===== config.mk =====
export PLATFORM = ihp-sg13g2
export DESIGN_NAME = fetch_pc_unit
export DESIGN_NICKNAME = d
export VERILOG_FILES = /design/src/rtl/fetch_pc_unit_pkg.sv /design/src/rtl/fetch_pc_unit.sv
export SDC_FILE = /design/constraint.sdc
export NUM_CORES = 1
export LEC_CHECK = 0
export BUFFER_PORTS_ARGS = -buffer_cell sg13g2_buf_2
export CORE_MARGIN = 22
export CORE_UTILIZATION = 50
export DETAILED_ROUTE_END_ITERATION = 12
export PLACE_DENSITY = 0.75
export SYNTH_ARGS = -nofsm -noshare
export SYNTH_HDL_FRONTEND = slang
export SYNTH_SLANG_ARGS = --single-unit

===== constraint.sdc =====
create_clock -name clk -period 1.9 [get_ports clk]
set_clock_uncertainty 0.15 [all_clocks]
set_input_delay 0.285 -clock clk [delete_from_list [all_inputs] [get_ports clk]]
set_output_delay 0.285 -clock clk [all_outputs]
set_load 0.02 [all_outputs]

===== src/rtl/fetch_pc_unit_pkg.sv =====
// Shared fetch-stage definitions: FSM state encoding, instruction size and default reset vector.
package fetch_pc_unit_pkg;

  typedef enum logic [1:0] {
    IDLE          = 2'd0,
    FETCH         = 2'd1,
    WAIT_REDIRECT = 2'd2,
    TRAP          = 2'd3
  } fetch_state_e;

  localparam int unsigned INSN_BYTES           = 4;
  localparam logic [31:0] DEFAULT_RESET_VECTOR = 32'h0000_0000;

endpackage


===== src/rtl/fetch_pc_unit.sv =====
// Program counter and instruction-fetch request sequencer with branch redirect handling.
// Optional misaligned-target trap enabled by defining PC_MISALIGN_TRAP_EN.
module fetch_pc_unit
  import fetch_pc_unit_pkg::*;
#(
  parameter int unsigned      XLEN         = 32,
  parameter logic [XLEN-1:0]  RESET_VECTOR = XLEN'(DEFAULT_RESET_VECTOR)
) (
  input  logic            clk,
  input  logic            rst,
  input  logic            stall,
  input  logic            take_branch,
  input  logic [XLEN-1:0] branch_target,
  output logic            imem_req,
  output logic [XLEN-1:0] imem_addr,
  input  logic            imem_ready,
  output logic [XLEN-1:0] pc,
  output logic [XLEN-1:0] pc_plus4,
`ifdef PC_MISALIGN_TRAP_EN
  output logic            trap,
  output logic [XLEN-1:0] trap_tval,
`endif
  output logic            flush
);

  localparam logic [XLEN-1:0] ALIGN_MASK = ~XLEN'(INSN_BYTES - 1);

  fetch_state_e    state_q, state_d;
  logic [XLEN-1:0] pc_q, pc_d;
  logic [XLEN-1:0] pending_q, pending_d;
  logic            flush_q, flush_d;
  logic            load;
  logic [XLEN-1:0] load_target;
`ifdef PC_MISALIGN_TRAP_EN
  logic            trap_q, trap_d;
  logic [XLEN-1:0] tval_q, tval_d;
`endif

  always_ff @(posedge clk) begin
    if (rst) begin
      state_q   <= IDLE;
      pc_q      <= RESET_VECTOR;
      pending_q <= '0;
      flush_q   <= 1'b0;
`ifdef PC_MISALIGN_TRAP_EN
      trap_q    <= 1'b0;
      tval_q    <= '0;
`endif
    end else begin
      state_q   <= state_d;
      pc_q      <= pc_d;
      pending_q <= pending_d;
      flush_q   <= flush_d;
`ifdef PC_MISALIGN_TRAP_EN
      trap_q    <= trap_d;
      tval_q    <= tval_d;
`endif
    end
  end

  always_comb begin
    state_d     = state_q;
    pc_d        = pc_q;
    pending_d   = pending_q;
    flush_d     = 1'b0;
    imem_req    = 1'b0;
    load        = 1'b0;
    load_target = pending_q;
`ifdef PC_MISALIGN_TRAP_EN
    trap_d      = trap_q;
    tval_d      = tval_q;
`endif
    unique case (state_q)
      IDLE: state_d = FETCH;
      FETCH: begin
        imem_req = 1'b1;
        if (!stall) begin
          if (take_branch) begin
            if (imem_ready) begin
              load        = 1'b1;
              load_target = branch_target;
            end else begin
              pending_d = branch_target;
              state_d   = WAIT_REDIRECT;
            end
          end else if (imem_ready) begin
            pc_d = pc_plus4;
          end
        end
      end
      WAIT_REDIRECT: begin
        imem_req = 1'b1;
        if (!stall) begin
          // A same-cycle redirect supersedes the parked one, even on the accepting edge.
          if (take_branch) begin
            pending_d   = branch_target;
            load_target = branch_target;
          end
          if (imem_ready) begin
            load    = 1'b1;
            state_d = FETCH;
          end
        end
      end
      TRAP: imem_req = 1'b0;
      default: state_d = IDLE;
    endcase

    if (load) begin
      flush_d = 1'b1;
`ifdef PC_MISALIGN_TRAP_EN
      if ((load_target & ~ALIGN_MASK) != '0) begin
        state_d = TRAP;
        trap_d  = 1'b1;
        tval_d  = load_target;
      end else begin
        pc_d = load_target;
      end
`else
      pc_d = load_target & ALIGN_MASK;
`endif
    end
  end

  assign pc        = pc_q;
  assign imem_addr = pc_q;
  assign pc_plus4  = pc_q + XLEN'(INSN_BYTES);
  assign flush     = flush_q;
`ifdef PC_MISALIGN_TRAP_EN
  assign trap      = trap_q;
  assign trap_tval = tval_q;
`endif

endmodule


# Word-level counts from Yosys, hierarchy flattened
# Index checks and enable logic that the tools add are counted.
[word_totals] romBits=0 n_memories=0 in_bits=37 latchBits=0 mem_bits_rw=0 register_bits=67 elab_cells=56
[classes] bitwise=2 n_shift=0 mul=0 div=0 eq_ne=9 add_sub_neg=1 n_reduce_logical=11 n_mux=28 n_lt_le_gt_ge=0
[ops] op="32-bit two-way mux" n=13
[ops] op="32-bit case mux with 2 select lines" n=2
[ops] op="32-bit by 3-bit adder with 32-bit output, second input constant" n=1
[ops] op="4-bit AND reduction" n=3
[ops] op="2-bit two-way mux" n=5
[ops] op="2-bit != test, second input constant" n=5
[ops] op="1-bit two-way mux" n=6
[ops] op="2-bit case mux with 3 select lines" n=1
[ops] op="6-bit AND reduction" n=1
[ops] op="2-bit nonzero test" n=3
[ops] op="2-bit by 1-bit != test with 1-bit output, second input constant" n=2
[ops] op="2-bit OR reduction" n=2
[ops] op="3-bit nonzero test" n=1
[ops] op="2-bit by 1-bit == test with 1-bit output, second input constant" n=1
[ops] op="2-bit == test, second input constant" n=1
[ops] op="2-bit logical NOT" n=1
[ops] op="1-bit inverter" n=2
[ops] op="1-bit case mux with 2 select lines" n=1

# Logic depth before layout (Yosys ltp)
# Gate-level depths: netlist (run 1).
[logic_depth] depth_word=6 ltp_mapped=8

# Least setup slack after synthesis (run 1)
# Ideal clock, no wire load.
[synth_path] kind="reg-to-output" start="register pc_q[4], in the netlist imem_addr[4]" end="output pc_plus4[21]" stages_incl_launch_ff=8 arrival_time_ps=1307 slack_ps=158 path_buffers=3 path_cell_list="dfrbpq_1 buf_16 nand4_1 buf_1 nor4_2 buf_2 nand4_1 xnor2_1"
[synth_via] elab_chain_len=1
[synth_rtl] element="from (decl)" line_no="fetch_pc_unit.sv:29" rtl="logic [XLEN-1:0] pc_q, pc_d;"
[synth_rtl] element="from (signal assigned)" line_no="fetch_pc_unit.sv:51" rtl="pc_q <= pc_d;"
[synth_rtl] element="32-bit by 3-bit adder with 32-bit output" line_no="fetch_pc_unit.sv:127" rtl="assign pc_plus4 = pc_q + XLEN'(INSN_BYTES);"
[synth_rtl] element="to (decl)" line_no="fetch_pc_unit.sv:18" rtl="output logic [XLEN-1:0] pc_plus4,"
# Every way passes these cells.

# Worst setup path in the final report (run 1)
[layout_path] start="register pc_q[13], in the netlist imem_addr[13]" end="output pc_plus4[27]"
# The elaborated chain is that of the path after synthesis.

==> impl_metrics.toml, run 1 <==
[clock_network]
tritoncts = "done"
cts_root_buffer = "buf_4"
cts_made_buffers = 17
insertion_delay_ps = 330
cts_buffer_depth = 2
path_clk_slew_ps = 30
cts_sinks = 63
h-tree-depth = 4

[pwr]
powerDensity_mw_per_mm2 = 274
leakage_nw = 432
vdd_ir_drop_max_mv = 5.19
fin_total_pwr_w = 0.00333

[global_route]
grt_max_degree = 17
antenna_found_initial = 0
grt_pass1_wl_um = 37800
grt_overflow = 0
grt_usage_pct = 10.4
grt_pass1_vias = 5654

[synth]
yosys_warnings = 1
synth_area_mm2 = 0.00921
synth_most_common_cell = "nand2_1"
yosysUniqueCellTypes = 35
synth_top_cell_by_area = "dfrbpq_1"
synth_area_leaders = "dfrbpq_1 (33%), nand2_1 (8.0%), buf_1 (6.5%)"
synthTopCellsByCount = "nand2_1 (101), buf_1 (83), dfrbpq_1 (63)"
postSynthAreaPerCell_um2 = 13.8
synth_top_area_share_pct = 33.5
ys_seq_area_share_pct = 33.5
synth_top_flop_cell = "dfrbpq_1"
postSynthCellCount = 669
ys_seq_elements = 63

[worst_setup_path]
path_max_fanout = 5
r2r_slack_ps = 10
critPathCaptureType = "output port"
worst_r2r_path_depth = 15
path_class = "register to output port"
required_ps = 1460
start_kind = "register"
arrival_ps = 1520

[floorplan]
initial_core_util_pct = 51.4
pin_count = 135
die_w_um = 180
rows = 35
die-area_mm2 = 0.0323
core_area_mm2 = 0.0179
taps = 0
die_y_um = 180

[finish]
nets = 1002
layout-drive-gt1-share_pct = 20.1
syn_to_final_growth_pct = 31.7
diodes = 0
fillers = 925
stdcell_count = 964

[placement]
place_hpwl_um = 19400
place_congestion = 0.510
place_inst = 852
io_buffers = 126

[job]
max_cap_violations = 0

[sta]
setup_ws_ps = -59.5
fmax_ghz = 0.510
setup-violations-final = 13
fin_crit_sh_pct = 103
timing.slew.headroom_pct = 84.6
period_needed_ps = 1960
maxSlewViolCount = 0
rsz0062_at_grt = "yes"
final-hold-violation-count = 0
worst_pin_slew_ps = 387
drv_fanout = 1

[run_status]
violations = "fanout limit, setup timing"
status = "finished with violations"

[worst_hold_path]
min_path_type = "input port to register"
whs_path_depth = 3

[drt]
vias_per_cell = 6.12
drc_errors = 0
wl_per_cell_um = 26.2
drt-total-wl_um = 25300
dr.pass1.iters = 5
postRouteAntennaNets = 0
drt_iter0_drc = 392
route.vias.total = 5896
[worst paths after layout]
kind                          from             to
hold / removal    branch_target[8]   pending_q[8]
hold reg to reg      pending_q[20]  pending_q[20]
setup / recovery     imem_addr[13]   pc_plus4[27]
setup reg to reg     imem_addr[13]  imem_addr[31]
[power breakdown]
part           internal, W  switching, W
logic             0.000173      0.000248
registers          0.00184     0.0000206
clock network     0.000635      0.000406
[per-layer routing]
layer | wire length (um) | GRT usage, %
Metal4 | 1700 | 0.443
Metal3 | 11200 | 16.2
Metal5 | 17 | 0
Metal2 | 12300 | 26.0
[stage by stage]
step | utilization, % | instance area [um2] | hold slack [ps] | setup slack (ps) | setup TNS, ps
global route | 67.8 | 12100 | 2.11 | -183 | -2300
detailed placement | 59.1 | 10600 | 139 | 76.8 | 0
finish | 67.8 | 12100 | 24.9 | -59.5 | -377
global placement | 59.1 | 10600 | 138 | 127 | 0
floorplan | - | 9700 | 128 | 158 | 0
CTS | 66.5 | 11900 | 1.10 | -43.3 | -157
[state kept, by name, indices dropped and copies added, names as in the netlist]
name / count
pending_q: 30
flush: 1
imem_addr: 30
state_q: 2
[critical path, cell delays in order, from the launching register on]
cell and delay, ps:
dfrbpq_2 190, nand4_1 120, buf_4 110, buf_4 70, nor4_2 100, buf_4 160, buf_8 80, nand4_1 130
xnor2_1 120, buf_2 110
[final cells by class]
class / instances / area (um2) / area share (%)
inverter: 28 / 152 / 1.26
multi-input combinational: 470 / 5000 / 41.2
tie: 69 / 501 / 4.13
clock buffer: 17 / 392 / 3.23
clock inverter: 1 / 5.44 / 0.0448
timing repair buffer: 316 / 2970 / 24.5
sequential: 63 / 3110 / 25.7
[kinds of logic (layout without fill, tap and decap cells)]
logic type | Yosys count | count (layout) | share of synthesized area (%)
AND/OR/NAND/NOR | 243 | 243 | 23.8
AO/OA/AOI/OAI | 167 | 167 | 19.3
buffers and inverters | 134 | 362 | 12.5
flip-flops | 63 | 63 | 33.5
multiplexers | 31 | 31 | 6.11
XOR/XNOR | 29 | 29 | 4.57
other | 2 | 69 | 0.158
[placed cells by master (no fill, tap or decap), types with 9 or more instances in the layout]
cell type / n
tiehi: 63
nor3_1: 9
nor2_1: 17
and2_1: 9
nand2_1: 97
buf_1: 139
mux2_1: 31
dfrbpq_1: 48
nand3_1: 26
a221oi_1: 28
buf_2: 133
xnor2_1: 28
a21oi_1: 62
dfrbpq_2: 15
inv_1: 29
o21ai_1: 38
nand4_1: 17
nand2b_1: 11
buf_8: 23
a22oi_1: 18
a21o_1: 21
nand3b_1: 10
nor2b_1: 11
dlygate4sd3_1: 30
[repair_timing]
action                                  4_1_cts  5_1_grt
gates cloned                                  0        0
setup buffers                                49       30
gates resized for setup                      18       23
endpoints found under the hold margin        30        1
pin swaps                                    18       17
hold buffers                                 29        1
endpoints found under the setup margin       17       27
No activity file was read; power rests on OpenSTA's default activity.
==> inputs of run 2 (changes only) <==
--- a/config.mk
+++ b/config.mk
@@ -9,6 +9,7 @@
 export CORE_MARGIN = 22
 export CORE_UTILIZATION = 50
 export DETAILED_ROUTE_END_ITERATION = 12
+export MAX_ROUTING_LAYER = Metal4
 export PLACE_DENSITY = 0.75
 export SYNTH_ARGS = -nofsm -noshare
 export SYNTH_HDL_FRONTEND = slang
==> run 2 against run 1 <==
The run still ends with fanout limit, setup timing unresolved. Routed wire length down 0.15%. Worst hold slack worse by 2.1 ps. First-iteration DRC count up 5.4%. Via count up 0.14%. Critical endpoint is now pc_plus4[26]. Highest routed layer is now Metal4.
==> impl_metrics.toml, run 2 (synthesis gave the netlist of run 1 again) <==
[drt]
drt_iter0_drc = 413
drc_errors = 0
drt-total-wl_um = 25300
wl_per_cell_um = 26.2
dr.pass1.iters = 4
route.vias.total = 5904
postRouteAntennaNets = 0
vias_per_cell = 6.12

[global_route]
grt_pass1_vias = 5683
grt_usage_pct = 14.4
grt_pass1_wl_um = 37900
antenna_found_initial = 0
grt_overflow = 0
grt_max_degree = 17

[clock_network]
cts_root_buffer = "buf_4"
cts_buffer_depth = 2
cts_made_buffers = 17
tritoncts = "done"
h-tree-depth = 4
path_clk_slew_ps = 30
insertion_delay_ps = 340
cts_sinks = 63

[worst_setup_path]
start_kind = "register"
critical_path.top_delay_family = "simple AND/OR/NAND/NOR gates"
required_ps = 1460
max_stage_delay_ps = 200
path_cells = "nand4_1, nor4_2, buf_4, buf_8, buf_1, nand3_1, xnor2_1, buf_2"
cpMaxStageDelayCell = "dfrbpq_2"
path_max_fanout = 4
cp_num_buf_inv = 4
path_class = "register to output port"
critPathCaptureType = "output port"
arrival_ps = 1530

[pwr]
vdd_ir_drop_max_mv = 5.19
p_clk_share_pct = 31.3
share_seq_of_total_power_pct = 56.1
powerDensity_mw_per_mm2 = 274
leakage_nw = 432
power_frac_comb_pct = 12.7
power_switching_w = 0.000671
power.internal_w = 0.00265
swShare_pct = 20.2

[floorplan]
die-area_mm2 = 0.0323
rows = 35
die_y_um = 180
core_area_mm2 = 0.0179
die_w_um = 180
pin_count = 135
taps = 0
initial_core_util_pct = 51.4

[finish]
nets = 1003
fin_area_mm2 = 0.0121
fillers = 928
stdcell_count = 965
final_cell_mix = "buf_1 (140), buf_2 (135), nand2_1 (97)"
layout_commonest_cell = "buf_1"
layout-drive-gt1-share_pct = 20.1
post-route-util_pct = 67.7
syn_to_final_growth_pct = 31.6
diodes = 0

[sta]
final-hold-violation-count = 0
timing.slew.headroom_pct = 83.3
setup-violations-final = 14
period_needed_ps = 1960
rsz0062_at_grt = "yes"
setup_ws_ps = -63.8
maxSlewViolCount = 0
drv_fanout = 1
fmax_ghz = 0.509
worst_pin_slew_ps = 418
fin_crit_sh_pct = 103

[placement]
io_buffers = 126
placed_area_mm2 = 0.0106
place_hpwl_um = 19400
place_inst = 852
place_congestion = 0.632

[run_status]
status = "finished with violations"
violations = "fanout limit, setup timing"

[worst_hold_path]
min_path_type = "input port to register"

[job]
max_cap_violations = 0
[run 2: cell count changes in the layout (fill, tap and decap cells not counted)]
cell and delta:
buf_1 +1, buf_2 +2, buf_4 -1, buf_8 -1
[run 2: final cells by class]
| type | instances | area [um2] | share of cell area [%] |
|---|---|---|---|
| Tie cell | 69 | 501 | 4.13 |
| Sequential cell | 63 | 3110 | 25.7 |
| Multi-Input combinational cell | 470 | 5000 | 41.3 |
| Clock buffer | 17 | 392 | 3.23 |
| Clock inverter | 1 | 5.44 | 0.0449 |
| Timing Repair Buffer | 317 | 2960 | 24.4 |
| Inverter | 28 | 152 | 1.26 |
[run 2: routing by layer]
metal	up-vias	wire, um	GRT usage, %
Metal3	295	11200	16.1
Metal2	2724	12400	26.1
Metal5	-	0	-
Metal4	0	1640	0.443
Metal1	2885	-	-
[run 2: worst reg2reg max path, stage delays in order, from the launching register on]
cell and delay, ps:
dfrbpq_2 190, nand4_1 120, buf_4 110, buf_4 70
nor4_2 90, buf_2 150, nand4_1 130, buf_1 100
buf_1 70, buf_1 70, buf_1 60, buf_1 60
buf_1 60, buf_1 70, mux2_1 130, a221oi_1 120
[run 2: repair_timing]
item	4_1_cts	5_1_grt
hold buffers	29	1
endpoints found under the hold margin	30	1
pin swaps	18	17
setup endpoints to repair	17	27
setup buffers	49	31
gates resized for setup	18	21
[run 2: worst paths after layout]
kind / startpoint / to / slack [ps] / cells past startpoint
max: imem_addr[4] / pc_plus4[26] / -60 / 8
min: branch_target[8] / pending_q[8] / 20 / 3
max reg2reg: imem_addr[13] / imem_addr[31] / 20 / 15
min reg2reg: pending_q[20] / pending_q[20] / 150 / 2
[run 2: power groups by stage]
stage / sequential [W] / combinational [W] / clock, W
finish: 0.00186 / 0.000421 / 0.00104
global route: 0.00186 / 0.000456 / 0.00111
CTS: 0.00186 / 0.000409 / 0.00105
detailed placement: 0.00188 / 0.000369 / 0
global placement: 0.00188 / 0.000362 / 0
floorplan: 0.00188 / 0.000232 / 0
[run 2: metrics by stage]
| stage | power (W) | hold WS, ps | worst slack, ps | setup TNS (ps) |
|---|---|---|---|---|
| after CTS | 0.00332 | 1.10 | -43.3 | -157 |
| after floorplan | 0.00211 | 128 | 158 | 0 |
| after global placement | 0.00224 | 138 | 127 | 0 |
| final | 0.00332 | 22.7 | -63.8 | -506 |
| after global routing | 0.00343 | 2.96 | -184 | -2380 |
| after detailed placement | 0.00225 | 139 | 76.8 | 0 |
